==> src/rtl/is_uart_pkg.sv <==
// Shared types and helpers for the UART receive path.
package is_uart_pkg;

   typedef enum logic [2:0] {
      WAIT_IDLE,
      IDLE,
      START,
      DATA,
      PARITY,
      STOP
   } rx_state_t;

   function automatic int clks_per_bit(input int clk, input int baud);
      return clk / baud;
   endfunction

   // Expected parity bit for the (zero-extended) data word.
   function automatic logic parity_calc(input logic [8:0] data, input logic odd);
      return (^data) ^ odd;
   endfunction

endpackage

==> src/rtl/is_uart_baud_cnt.sv <==
// Mid-bit tick generator: first tick HALF cycles after restart, then one every CLKS_PER_BIT.
module is_uart_baud_cnt #(
   parameter int CLKS_PER_BIT = 16
) (
   input  logic clk_i,
   input  logic rst_i,
   input  logic restart_i,
   output logic mid_tick_o
);

   localparam int HALF = CLKS_PER_BIT / 2;
   localparam int CW   = $clog2(CLKS_PER_BIT);

   logic [CW-1:0] cnt_q, cnt_d;
   logic          first_q, first_d;

   // The restart cycle is cycle 0, so the count lags the cycle index by one.
   assign mid_tick_o = first_q ? (cnt_q == CW'(HALF - 1)) : (cnt_q == CW'(CLKS_PER_BIT - 1));

   always_comb begin
      cnt_d   = cnt_q + CW'(1);
      first_d = first_q;
      if (restart_i) begin
         cnt_d   = '0;
         first_d = 1'b1;
      end else if (mid_tick_o) begin
         cnt_d   = '0;
         first_d = 1'b0;
      end
   end

   always_ff @(posedge clk_i or negedge rst_i) begin
      if (!rst_i) begin
         cnt_q   <= '0;
         first_q <= 1'b1;
      end else begin
         cnt_q   <= cnt_d;
         first_q <= first_d;
      end
   end

endmodule

==> src/rtl/is_uart_rx.sv <==
// UART receive deframer: start detect, mid-bit sampling, optional parity, stop check,
// and a valid/ready output register with framing, parity and overrun flags.
module is_uart_rx
   import is_uart_pkg::*;
#(
   parameter int CLK_FREQ_HZ = 50_000_000,
   parameter int BAUD        = 115_200,
   parameter int DATA_BITS   = 8,
   parameter int PARITY_EN   = 0,
   parameter int PARITY_ODD  = 0
) (
   input  logic                 clk_i,
   input  logic                 rst_i,
   input  logic                 uart_rxd_r_i,
   output logic [DATA_BITS-1:0] data_o,
   output logic                 valid_o,
   input  logic                 ready_i,
   output logic                 parity_err_o,
   output logic                 frame_err_o,
   output logic                 overrun_o,
   output logic                 busy_o
);

   localparam int CLKS_PER_BIT = clks_per_bit(CLK_FREQ_HZ, BAUD);

   if (CLKS_PER_BIT < 4 || DATA_BITS < 5 || DATA_BITS > 9) begin : g_param_check
      $fatal(1, "is_uart_rx: CLKS_PER_BIT must be >= 4 and DATA_BITS within 5..9");
   end

   rx_state_t            state_q, state_d;
   logic [3:0]           bit_cnt_q, bit_cnt_d;
   logic [DATA_BITS-1:0] shift_q, shift_d;
   logic                 par_bit_q, par_bit_d;
   logic [DATA_BITS-1:0] data_q, data_d;
   logic                 valid_q, valid_d;
   logic                 perr_q, perr_d;
   logic                 ferr_q, ferr_d;
   logic                 ovr_q, ovr_d;
   logic                 restart;
   logic                 mid_tick;
   logic [8:0]           shift_ext;

   is_uart_baud_cnt #(
      .CLKS_PER_BIT(CLKS_PER_BIT)
   ) u_baud_cnt (
      .clk_i     (clk_i),
      .rst_i     (rst_i),
      .restart_i (restart),
      .mid_tick_o(mid_tick)
   );

   assign shift_ext = 9'(shift_q);

   always_comb begin
      state_d   = state_q;
      bit_cnt_d = bit_cnt_q;
      shift_d   = shift_q;
      par_bit_d = par_bit_q;
      data_d    = data_q;
      valid_d   = valid_q & ~ready_i;
      perr_d    = perr_q;
      ferr_d    = 1'b0;
      ovr_d     = 1'b0;
      restart   = 1'b0;

      case (state_q)
         WAIT_IDLE: begin
            if (uart_rxd_r_i) state_d = IDLE;
         end
         IDLE: begin
            if (!uart_rxd_r_i) begin
               state_d = START;
               restart = 1'b1;
            end
         end
         START: begin
            if (mid_tick) begin
               // A start bit that is high again at mid-bit was only a glitch.
               if (uart_rxd_r_i) begin
                  state_d = IDLE;
               end else begin
                  state_d   = DATA;
                  bit_cnt_d = '0;
               end
            end
         end
         DATA: begin
            if (mid_tick) begin
               shift_d = {uart_rxd_r_i, shift_q[DATA_BITS-1:1]};
               if (bit_cnt_q == 4'(DATA_BITS - 1)) begin
                  bit_cnt_d = '0;
                  state_d   = (PARITY_EN != 0) ? PARITY : STOP;
               end else begin
                  bit_cnt_d = bit_cnt_q + 4'd1;
               end
            end
         end
         PARITY: begin
            if (mid_tick) begin
               par_bit_d = uart_rxd_r_i;
               state_d   = STOP;
            end
         end
         STOP: begin
            if (mid_tick) begin
               if (uart_rxd_r_i) begin
                  state_d = IDLE;
                  // An unaccepted word is kept; the new one is dropped and flagged.
                  if (!valid_q || ready_i) begin
                     data_d  = shift_q;
                     valid_d = 1'b1;
                     perr_d  = (PARITY_EN != 0) &&
                               (parity_calc(shift_ext, (PARITY_ODD != 0)) != par_bit_q);
                  end else begin
                     ovr_d = 1'b1;
                  end
               end else begin
                  ferr_d  = 1'b1;
                  state_d = WAIT_IDLE;
               end
            end
         end
         default: state_d = WAIT_IDLE;
      endcase
   end

   always_ff @(posedge clk_i or negedge rst_i) begin
      if (!rst_i) begin
         state_q   <= WAIT_IDLE;
         bit_cnt_q <= '0;
         shift_q   <= '0;
         par_bit_q <= 1'b0;
         data_q    <= '0;
         valid_q   <= 1'b0;
         perr_q    <= 1'b0;
         ferr_q    <= 1'b0;
         ovr_q     <= 1'b0;
      end else begin
         state_q   <= state_d;
         bit_cnt_q <= bit_cnt_d;
         shift_q   <= shift_d;
         par_bit_q <= par_bit_d;
         data_q    <= data_d;
         valid_q   <= valid_d;
         perr_q    <= perr_d;
         ferr_q    <= ferr_d;
         ovr_q     <= ovr_d;
      end
   end

   assign data_o       = data_q;
   assign valid_o      = valid_q;
   assign parity_err_o = perr_q;
   assign frame_err_o  = ferr_q;
   assign overrun_o    = ovr_q;
   // WAIT_IDLE is a post-reset/post-error hold, not an active frame.
   assign busy_o       = (state_q != IDLE) && (state_q != WAIT_IDLE);

endmodule
==> config.mk <==
export PLATFORM = asap7
export DESIGN_NAME = is_uart_rx
export DESIGN_NICKNAME = d
export VERILOG_FILES = /design/src/rtl/is_uart_pkg.sv /design/src/rtl/is_uart_baud_cnt.sv /design/src/rtl/is_uart_rx.sv
export SDC_FILE = /design/constraint.sdc
export NUM_CORES = 1
export LEC_CHECK = 0
export ABC_AREA = 1
export ABC_CLOCK_PERIOD_IN_PS = 730
export BUFFER_PORTS_ARGS = -buffer_cell BUFx2_ASAP7_75t_R
export CAP_MARGIN = 20
export CORE_MARGIN = 1
export CORE_UTILIZATION = 35
export CORNER = TC
export CTS_CLUSTER_DIAMETER = 20
export DETAILED_ROUTE_END_ITERATION = 8
export GPL_ROUTABILITY_DRIVEN = 1
export PLACE_DENSITY = 0.55
export SLEW_MARGIN = 20
export SYNTH_ARGS = -nofsm -noshare
export SYNTH_HDL_FRONTEND = slang
export SYNTH_SLANG_ARGS = --single-unit
==> constraint.sdc <==
# times in ps, capacitances in fF
create_clock -name clk_i -period 730 [get_ports clk_i]
set_input_delay 146 -clock clk_i [delete_from_list [all_inputs] [get_ports clk_i]]
set_output_delay 146 -clock clk_i [all_outputs]
set_load 5 [all_outputs]
## After elaboration in Yosys (flattened, before gate mapping)

Cells that the tools add are included.

- Muxes and demuxes: 32
- Reductions and logical operators: 11
- Equality and inequality tests: 17
- Add/subtract/negate cells: 2
- Bitwise operators: 2

Operators with widths:

| cell | number |
|---|---|
| 3-bit two-way mux | 7 |
| 9-bit two-way mux | 2 |
| 3-bit one-hot mux with 6 select lines | 1 |
| 1-bit two-way mux | 16 |
| 4-bit two-way mux | 4 |
| 2-bit != test (second input constant) | 8 |
| 9-bit by 1-bit adder with 9-bit output (second input constant) | 1 |
| 9-bit by 8-bit == test with 1-bit output (second input constant) | 1 |
| 9-bit == test (second input constant) | 1 |
| 4-bit one-hot mux with 2 select lines | 1 |
| 4-bit AND reduction | 2 |
| 7-bit AND reduction | 1 |
| 3-bit by 2-bit == test with 1-bit output (second input constant) | 2 |
| 3-bit == test (second input constant) | 2 |
| 4-bit by 1-bit adder with 4-bit output (second input constant) | 1 |
| 4-bit by 3-bit == test with 1-bit output (second input constant) | 1 |
| 2-bit nonzero test | 2 |
| 3-bit by 1-bit == test with 1-bit output (second input constant) | 1 |
| 3-bit logical NOT | 1 |
| 3-bit by 1-bit != test with 1-bit output (second input constant) | 1 |
| 3-bit nonzero test | 1 |
| 2-bit two-way mux | 1 |
| 2-bit AND reduction | 1 |
| 1-bit AND | 1 |
| other kinds (4) | 4 |

- Register bits: 36
- Logic and storage cells: 73
- Output and inout port bits: 13
- Input bits: 4

## Depth between registers and ports, before layout

Gate-level depths: netlist (run 1).

- Word-level depth: 6
- Mapped depth: 9
- Gate-level depth less buffers: 8

## Hierarchy

From an unflattened synthesis (run 1), not the netlist that was laid out.

- Cell total of the unflattened synthesis: 223
- Area, all modules: 31.989 um^2

By module, submodules not included:

| module | times used | area an instance (um^2) | cells an instance |
|---|---|---|---|
| is_uart_rx | 1 | 23.211 | 163 |
| is_uart_baud_cnt | 1 | 8.777 | 60 |

## Worst setup path before layout (run 1)

Ideal clock, no wire load.

- Kind: in2reg
- Start point: in ready_i
- End point: reg data_q[0] (netlist: data_o[0])
- Data required time: 707.8 ps
- Path slack: 427.5 ps
- Buffers on the path: 0
- Arrival: 280.3 ps
- Stages on the path: 5
- Library setup time: 22.2 ps
- Path through: INVx1 -> NAND2x1 -> NAND3x2 -> NOR2x1 -> NOR2x1

- Longest elaborated chain between the ends: 2

Ends and longest elaborated chain:

| what | RTL line | source |
|---|---|---|
| from (decl) | is_uart_rx.sv:17 | `input logic ready_i,` |
| 1-bit logical OR | is_uart_rx.sv:109 | `if (!valid_q \|\| ready_i) begin` |
| 4-bit AND reduction (no source line) | - |  |
| to (signal assigned) | is_uart_rx.sv:143 | `data_q <= data_d;` |
| to (decl) | is_uart_rx.sv:34 | `logic [DATA_BITS-1:0] data_q, data_d;` |

No other way between the ends.
A chain may end at the register's enable or synchronous reset.

## Worst setup path after layout (run 1)

- Start point: reg state_q[1]
- End point: out busy_o

- Longest elaborated chain between the ends: 2
- Elaborated cells between the ends (all ways): 3

Ends and longest elaborated chain:

| what | RTL line | source |
|---|---|---|
| from (decl) | is_uart_rx.sv:30 | `rx_state_t state_q, state_d;` |
| from (signal assigned) | is_uart_rx.sv:139 | `state_q <= state_d;` |
| 3-bit by 1-bit != test with 1-bit output or 3-bit nonzero test (tied branches) | is_uart_rx.sv:157 | `assign busy_o = (state_q != IDLE) && (state_q != WAIT_IDLE);` |
| 1-bit logical AND (*) | is_uart_rx.sv:157 |  |
| to (decl) | is_uart_rx.sv:21 | `output logic busy_o` |

Every way passes the cells marked *; elsewhere a longest branch is shown, timed or not.

==> results of run 1 <==
## worst max-delay path by stage
| stage | end | slack, ps |
|---|---|---|
| 5_1_grt | busy_o | 370 |
| 3_5_place_dp | data_o[6] | 389 |
| 6_report | busy_o | 379 |
| 2_1_floorplan | data_o[0] | 428 |
| 4_1_cts | busy_o | 377 |
| 3_3_place_gp | data_o[4] | 390 |
## cell usage in the layout (no fill, tap or decap)
master	netlist	layout
AND2x2	2	2
AND2x4	1	1
AND3x1	8	8
AND4x2	1	1
AO21x1	6	6
AOI21x1	17	17
BUFx10	0	1
BUFx2	1	21
DFFASRHQNx1	36	36
INVx1	38	38
INVx2	5	5
INVx3	2	3
NAND2x1	27	27
NAND2x2	1	1
NAND3x1	6	6
NAND3x2	1	1
NOR2x1	42	42
NOR2x2	2	2
NOR3x1	1	1
OA21x2	1	1
OAI21x1	14	14
OR3x1	1	1
OR4x1	1	1
TIEHIx1	1	36
TIELOx1	1	1
XNOR2x2	1	1
XOR2x2	1	1
## cells by family (layout without fill, tap and decap cells)
kind of cell | count (synthesis) | in the layout | share of synthesized area
other cells | 2 | 37 | 0.00288
flops | 36 | 36 | 0.449
xor+xnor | 2 | 2 | 0.0106
compound gates | 38 | 38 | 0.140
simple gates | 94 | 94 | 0.303
buf+inv | 50 | 68 | 0.0945
## through the flow
stage	total power, W	instance area [sq um]
floorplan	0.000138	31.9
global placement	0.000143	34.2
detailed placement	0.000143	34.2
CTS	0.000178	34.9
global route	0.000183	34.9
finish	0.000176	34.9
## state kept, by name, indices dropped and copies added, names as in the netlist
name / flops
u_baud_cnt.cnt_q: 9
data_o: 8
shift_q: 8
bit_cnt_q: 4
state_q: 3
frame_err_o: 1
overrun_o: 1
u_baud_cnt.first_q: 1
valid_o: 1
## worst max-delay path, cell delays in order, from the launching register on
cell         delay [ps]
DFFASRHQNx1          83
NAND2x1              34
BUFx2                35
## routing by layer
layer | vias up | wire length [um] | part of all wire
M5 | 0 | 17 | 0.038
M6 | 0 | 0 | 0
M3 | 63 | 222 | 0.49
M4 | 21 | 25 | 0.055
M2 | 992 | 187 | 0.41
M7 | - | 0 | 0
M1 | 739 | - | -
## layout make-up
type | instances | area [sq um]
Tap cell | 68 | 1.98
Timing Repair Buffer | 15 | 1.09
Sequential cell | 36 | 13.6
Clock inverter | 1 | 0.0729
Inverter | 45 | 2.10
Tie cell | 37 | 1.62
Clock buffer | 7 | 0.642
Fill cell | 447 | 50.3
Multi-Input combinational cell | 134 | 13.8
## power breakdown
group	switching, W	internal [W]	total, W
clock network	0.0000199	0.0000146	0.0000345
logic	0.0000468	0.0000268	0.0000737
registers	0.0000142	0.0000536	0.0000678
total	0.0000808	0.0000951	0.000176
==> metrics, run 1 <==
hold path start=shift_q[3]; CTS buffer count=5; Async SR Flop Fraction=1.00; Leak Pwr=roughly 23 nW; Hold WC Path Type=flip-flop to flip-flop; dpl ws=just under 400 ps; post-layout worst setup margin=379 ps; sequential area share after synthesis=0.449; f_max=2850 MHz; share of layout cells above drive strength 1=0.149; Synth Warn #=1; endpoints failing hold=0; num rows=34; hold path cells=1; Hold Path End=shift_q[2]; setup total negative slack=0 ps; Max Cap Viol=0; final net count=approximately 280; worst IR drop on VDD=between 1 and 1.5 mV; clk_skew=~5.4 ps; Post-CTS Repair Setup Buffers=0; placed cell count=335; Worst Path Arrival=205 ps; post-route ant nets=0; Tcrit/Tclk final=0.480; RR Endpoint=shift_q[7]; Detailed Place HPWL=roughly 340 um; grt ovf=0; Die ar.=128 sq um; Worst setup SP type=flip-flop; vias in the first global route=1667; # diodes=0; Syn Area/Cell=between 0.1 and 0.15 sq um; Die H=~11 um; most frequent cell after synthesis=NOR2x1; first-pass GRT wire length=roughly 760 um; # DRC=0; post-synth top area cell=DFFASRHQNx1; PortBufs=15; die width=around 11 um; Worst EP required=584 ps; M4 usage=0.0161; I/O Pins=17; endpoints failing setup=0; RR Startpoint=u_baud_cnt.cnt_q[0]; CTS tree=done; Vias=~1800; R2R setup slack=just under 400 ps; Setup crit end kind=output port; Period minus WS final=~350 ps; CTS clk-pin slew, worst paths=36 ps; drt wl/cell=roughly 1.3 um; Reg2Reg Depth=6; unrepaired setup endpoints after global routing=false; Distinct cells, synth=28; Slew HR=0.490; clk sinks=36; htree depth=2; Yosys reg bits=36; M3 usage=0.0929; Post-CTS Hold Buffers=0; Area contributors post-synth=DFFASRHQNx1 (45%), NOR2x1 (12%), NAND2x1 (7.8%); worst slew pin tran=163 ps; clock root buffer master=BUFx2; post-route insts no fill=343; drt pass-1 iters=2; clock latency on the worst-skew pair=between 50 and 60 ps; WS Path Type=flip-flop to output port; worst-case clock buffer depth=2; Mapped Cells=~220; WL final=between 400 and 500 um; Avg Vias per Cell=approximately 5.3; Worst Setup SP=state_q[1]; M2 GRT Util=0.106; share of the synthesized area in the top cell type=0.449; CP Max Fanout=4; Iteration-0 DRC Markers=38; status=completed; Min Hold Slack=approximately 50 ps; Main synth FF type=DFFASRHQNx1; busiest grt layer=M2; area grow syn2layout=15.0%; P per Cell Area=5040 nW/um^2; GRT Total Usage=0.0472; Core Area=85.3 sq um; Post-synth top cells=NOR2x1 (42), INVx1 (38), DFFASRHQNx1 (36); Slew Limit Fails=0; Post-CTS Resized=0; Post-Syn Area=between 30 and 40 sq um; final core utilization=0.410; largest net degree at the start of global routing=37; Initial Util=0.356; gpl congestion=around 0.5
(Power assumes the default switching activity.)
==> inputs of run 2 (changes only) <==
Settings changed: ABC_CLOCK_PERIOD_IN_PS 730 to 355.
Clock period 730 ps to 355 ps, I/O delays scaled along.
==> metrics, run 2 (synthesis results as in run 1) <==
Post-CTS Hold Buffers=0 (unchanged); Period minus WS final=291 ps; slowest stage cell, crit path=DFFASRHQNx1; final net count=281 (+1.1%); worst IR drop on VDD=3.08 mV (+120%); Post-CTS Resized=0 (unchanged); clock root buffer master=BUFx2; dpl ws=68.1 ps (-320 ps); num rows=34 (unchanged); most common cell after layout, fill and taps aside=NOR2x1; vias in the first global route=1775 (+6.5%); f_max=about 3400 MHz; Worst EP required=391 ps (-193 ps); I/O Pins=17 (unchanged); Setup crit end kind=flip-flop; Crit path top cell by count=NOR2x1; RR Endpoint=data_o[1]; WL final=458 um (+1.3%); endpoints failing setup=0 (unchanged); clk_skew=5.32 ps (-0.121 ps); grt ovf=0 (unchanged); post-route ant nets=0 (unchanged); CP peak stage delay=88 ps (+5 ps); die width=11.3 um (unchanged); CTS tree=done; first-pass GRT wire length=775 um (+2.0%); Iteration-0 DRC Markers=37 (-2.6%); Vias=1817 (+0.11%); endpoints failing hold=0 (unchanged); RR Startpoint=u_baud_cnt.cnt_q[3]; Slew Limit Fails=0 (unchanged); WS Path Type=flip-flop to flip-flop; Most flops, register=u_baud_cnt.cnt_q; Tcrit/Tclk final=0.819; htree depth=2 (unchanged); CTS clk-pin slew, worst paths=37 ps (about the same); Hold WC Path Type=input pin to asynchronous set/reset pin; post-layout worst setup margin=64.2 ps (-315 ps); worst-case clock buffer depth=2 (unchanged); Post-CTS Repair Setup Buffers=0 (unchanged); Leak Pwr=23.8 nW (+2.3%); PortBufs=15 (unchanged); largest net degree at the start of global routing=23 (-38%); unrepaired setup endpoints after global routing=false; drt pass-1 iters=3 (+1); status=completed; Core Area=85.3 sq um (unchanged); # diodes=0 (unchanged); critical-path cell list=INVx2 > NOR2x1 > NAND3x1 > AOI21x1 > BUFx3 > NAND3x2 > NOR2x1 > NOR2x1; CP Max Fanout=9 (+5); Tot Pwr=0.000364 W (+110%); Min Hold Slack=15.4 ps (-35.7 ps); Worst setup SP type=flip-flop; CTS buffer count=5 (unchanged); Detailed Place HPWL=347 um (+1.5%); Die ar.=128 sq um (unchanged); share of layout cells above drive strength 1=0.158 (+0.00918); drt wl/cell=1.32 um (+0.45%); gpl congestion=0.498 (-0.20%); Worst Path Arrival=327 ps (+122 ps); GRT Total Usage=0.0479 (+0.000742); Avg Vias per Cell=5.25 (-0.76%); Largest register FFs=9 (unchanged); clk sinks=36 (unchanged); Slew HR=0.687 (+0.198); setup total negative slack=0 ps (unchanged); area grow syn2layout=15.9%; worst slew pin tran=100 ps (-63.3 ps); clock latency on the worst-skew pair=54 ps (about the same); R2R setup slack=64 ps (-328 ps); Die H=11.3 um (unchanged); Reg2Reg Depth=8 (+2); Initial Util=0.356 (unchanged); # DRC=0 (unchanged); Max Cap Viol=0 (unchanged); P per Cell Area=10300 nW/um^2 (+110%); most frequent cells in the layout=NOR2x1 (42), INVx1 (38), DFFASRHQNx1 (36), TIEHIx1 (36), NAND2x1 (27)
[run 2: per-stage QoR]
step / instances / instance area, sq um / utilization
floorplan: 257 / 31.9 / -
CTS: 346 / 35.2 / 0.413
detailed placement: 338 / 34.5 / 0.404
finish: 346 / 35.2 / 0.413
global placement: 338 / 34.5 / 0.404
global route: 346 / 35.2 / 0.413
[run 2: how the worst max path moves through the flow]
| stage | depth (start not counted) | end | startpoint | slack [ps] |
|---|---|---|---|---|
| 2_1_floorplan | 8 | shift_q[7] | u_baud_cnt.cnt_q[3] | 99 |
| 3_3_place_gp | 8 | data_o[2] | u_baud_cnt.cnt_q[3] | 71 |
| 3_5_place_dp | 7 | data_o[1] | u_baud_cnt.cnt_q[0] | 68 |
| 4_1_cts | 8 | data_o[7] | u_baud_cnt.cnt_q[3] | 62 |
| 5_1_grt | 7 | data_o[0] | u_baud_cnt.cnt_q[0] | 49 |
| 6_report | 8 | data_o[1] | u_baud_cnt.cnt_q[3] | 64 |
[run 2: layer usage]
metal | global-route usage | up-vias | wire length, um
M5 | 0.0180 | 0 | 17
M1 | - | 744 | -
M3 | 0.0947 | 50 | 223
M6 | 0 | 0 | 0
M7 | 0 | - | 0
M4 | 0.0151 | 21 | 22
M2 | 0.107 | 1002 | 195
[run 2: final cells by class]
type	count	area, sq um
Inverter	45	2.10
Fill cell	468	50.1
Tap cell	68	1.98
Timing Repair Buffer	18	1.36
Clock inverter	2	0.160
Multi-Input combinational cell	134	13.8
Clock buffer	6	0.569
Tie cell	37	1.62
Sequential cell	36	13.6
[run 2: worst max-delay path, delay by kind of cell, from the launching register on]
family                 cells  cell delay (ps)
buffers and inverters      2               56
AND/OR/NAND/NOR            5              108
flip-flops                 1               88
AO/OA/AOI/OAI              1               19
[run 2: power by group]
group / leakage [nW] / internal (W) / switching, W
logic: 17.2 / 0.0000554 / 0.0000970
clock network: 0.827 / 0.0000287 / 0.0000437
registers: 5.75 / 0.000110 / 0.0000287
==> inputs of run 3 (changes only) <==
Settings changed: ABC_CLOCK_PERIOD_IN_PS 355 to 280.
Clock period 355 ps to 280 ps, I/O delays scaled along.
==> metrics, run 3 (synthesis results as in run 1) <==
num rows=34 (unchanged); Initial Util=0.356 (unchanged); fillers=471 (+0.64%); Worst setup SP type=flip-flop; Tot Pwr=0.000499 W (+37%); Leak Pwr=26.5 nW (+12%); WL final=463 um (+1.1%); CP peak stage delay=78 ps (-10 ps); Slew Limit Fails=0 (unchanged); Core Area=85.3 sq um (unchanged); P per Cell Area=13600 nW/um^2 (+31%); largest net degree at the start of global routing=20 (-13%); first-pass GRT wire length=780 um (+0.65%); CP Max Fanout=6 (-3); CTS buffer count=5 (unchanged); vias in the first global route=1770 (-0.28%); I/O Pins=17 (unchanged); most frequent cells in the layout=NOR2x1 (41), INVx1 (37), DFFASRHQNx1 (36), TIEHIx1 (36), NAND2x1 (27); M2 GRT Util=0.107 (about the same); CP bufs+invs=2 (unchanged); Stages on worst setup path=8 (unchanged); Reg2Reg Depth=8 (unchanged); Worst EP required=320 ps (-71 ps); M4 usage=0.0161 (+0.000964); Worst Path Arrival=314 ps (-13 ps); clk_skew=5.27 ps (-0.0481 ps); clk sinks=36 (unchanged); final net count=297 (+5.7%); clock latency on the worst-skew pair=54 ps (about the same); grt ovf=0 (unchanged); die width=11.3 um (unchanged); f_max=3650 MHz (+6.0%); Tcrit/Tclk final=0.979 (+0.160); CP top delay family=flip-flops; clock root buffer master=BUFx2; gpl congestion=0.530 (+6.4%); htree depth=2 (unchanged); endpoints failing hold=0 (unchanged); Largest register FFs=9 (unchanged); post-route ant nets=0 (unchanged); Hold WC Path Type=input pin to asynchronous set/reset pin; area grow syn2layout=21.1%; worst-case clock buffer depth=2 (unchanged); Die H=11.3 um (unchanged); Avg Vias per Cell=5.29 (+0.79%); worst slew pin tran=93.4 ps (-6.72 ps); Most flops, register=u_baud_cnt.cnt_q; WS Path Type=flip-flop to flip-flop; Max Cap Viol=0 (unchanged); Iteration-0 DRC Markers=29 (-22%); Setup crit end kind=flip-flop; unrepaired setup endpoints after global routing=true; CTS tree=done; PortBufs=15 (unchanged); M3 usage=0.0971 (+0.00247); RR Startpoint=u_baud_cnt.cnt_q[3]; Die ar.=128 sq um (unchanged); drt pass-1 iters=3 (unchanged); Detailed Place HPWL=357 um (+2.8%); slowest stage cell, crit path=DFFASRHQNx1; status=completed; Crit path top cell by count=NOR2x1; M4 wire length=18 um (-18%); share of layout cells above drive strength 1=0.211 (+0.0526); M3 routed WL=230 um (+3.1%); Slew HR=0.708 (+0.0210); CTS clk-pin slew, worst paths=37 ps (about the same); # DRC=0 (unchanged); # diodes=0 (unchanged); drt wl/cell=1.28 um (-3.4%); Post-CTS Hold Buffers=0 (unchanged); worst IR drop on VDD=4.23 mV (+37%); most common cell after layout, fill and taps aside=NOR2x1; GRT Total Usage=0.0485 (+0.000586); Period minus WS final=274 ps (-16.6 ps); setup total negative slack=0 ps (unchanged); Vias=1916 (+5.4%); critical-path cell list=INVx2 > NOR2x2 > NAND3x1 > AOI21x1 > BUFx3 > OAI21x1 > NOR2x1 > NOR2x1; RR Endpoint=state_q[2]; endpoints failing setup=0 (unchanged); M2 Wirelength=194 um (-0.51%); busiest grt layer=M2; R2R setup slack=6 ps (-58 ps)
==> run 3: cell count changes in the layout (fill, tap and decap cells not counted), sizes merged <==
cell  delta
BUF     +16
==> run 3: per-stage QoR <==
| step | util | cells | cell area [sq um] | worst slack (ps) | hold slack [ps] |
|---|---|---|---|---|---|
| after floorplan | - | 257 | 31.9 | 23.5 | 29.3 |
| after global placement | 0.414 | 347 | 35.3 | 4.45 | 55.9 |
| after detailed placement | 0.414 | 347 | 35.3 | 1.38 | 56.1 |
| after CTS | 0.423 | 355 | 36.1 | 0.819 | 4.60 |
| after global routing | 0.432 | 362 | 36.8 | -5.80 | 3.80 |
| final | 0.432 | 362 | 36.8 | 5.79 | 4.26 |
==> run 3: what timing repair did <==
action | 4_1_cts | 5_1_grt
endpoints found under the setup margin | 0 | 18
gates resized for setup | 0 | 2
setup buffers | 0 | 7
==> run 3: layer usage <==
layer,vias to the layer above,share of wire
M7,-,0
M6,0,0
M5,0,0.041
M4,20,0.039
M3,42,0.50
M2,1078,0.42
M1,776,-
==> run 3: how the worst max path moves through the flow <==
stage / from / endpoint / slack [ps]
floorplan: u_baud_cnt.cnt_q[3] / shift_q[7] / 24
global placement: u_baud_cnt.cnt_q[3] / state_q[2] / 4
detailed placement: u_baud_cnt.cnt_q[3] / state_q[1] / 1
CTS: u_baud_cnt.cnt_q[3] / state_q[2] / 0.8
global route: u_baud_cnt.cnt_q[3] / state_q[0] / -6
finish: u_baud_cnt.cnt_q[3] / state_q[2] / 6
==> run 3: power breakdown <==
part	internal [W]	total, W	switching (W)	leakage (nW)
Combinational	0.000101	0.000241	0.000140	20.0
Sequential	0.000140	0.000168	0.0000283	5.75
Clock	0.0000363	0.0000909	0.0000546	0.827
Total	0.000276	0.000499	0.000223	26.5
==> run 3: layout make-up <==
| class | instances | area [sq um] | area share |
|---|---|---|---|
| timing repair buffer | 34 | 2.87 | 0.0781 |
| sequential | 36 | 13.6 | 0.371 |
| clock buffer | 6 | 0.569 | 0.0155 |
| multi-input combinational | 134 | 13.8 | 0.376 |
| tie | 37 | 1.62 | 0.0440 |
| inverter | 45 | 2.11 | 0.0574 |
| clock inverter | 2 | 0.160 | 0.00436 |
| tap | 68 | 1.98 | 0.0539 |
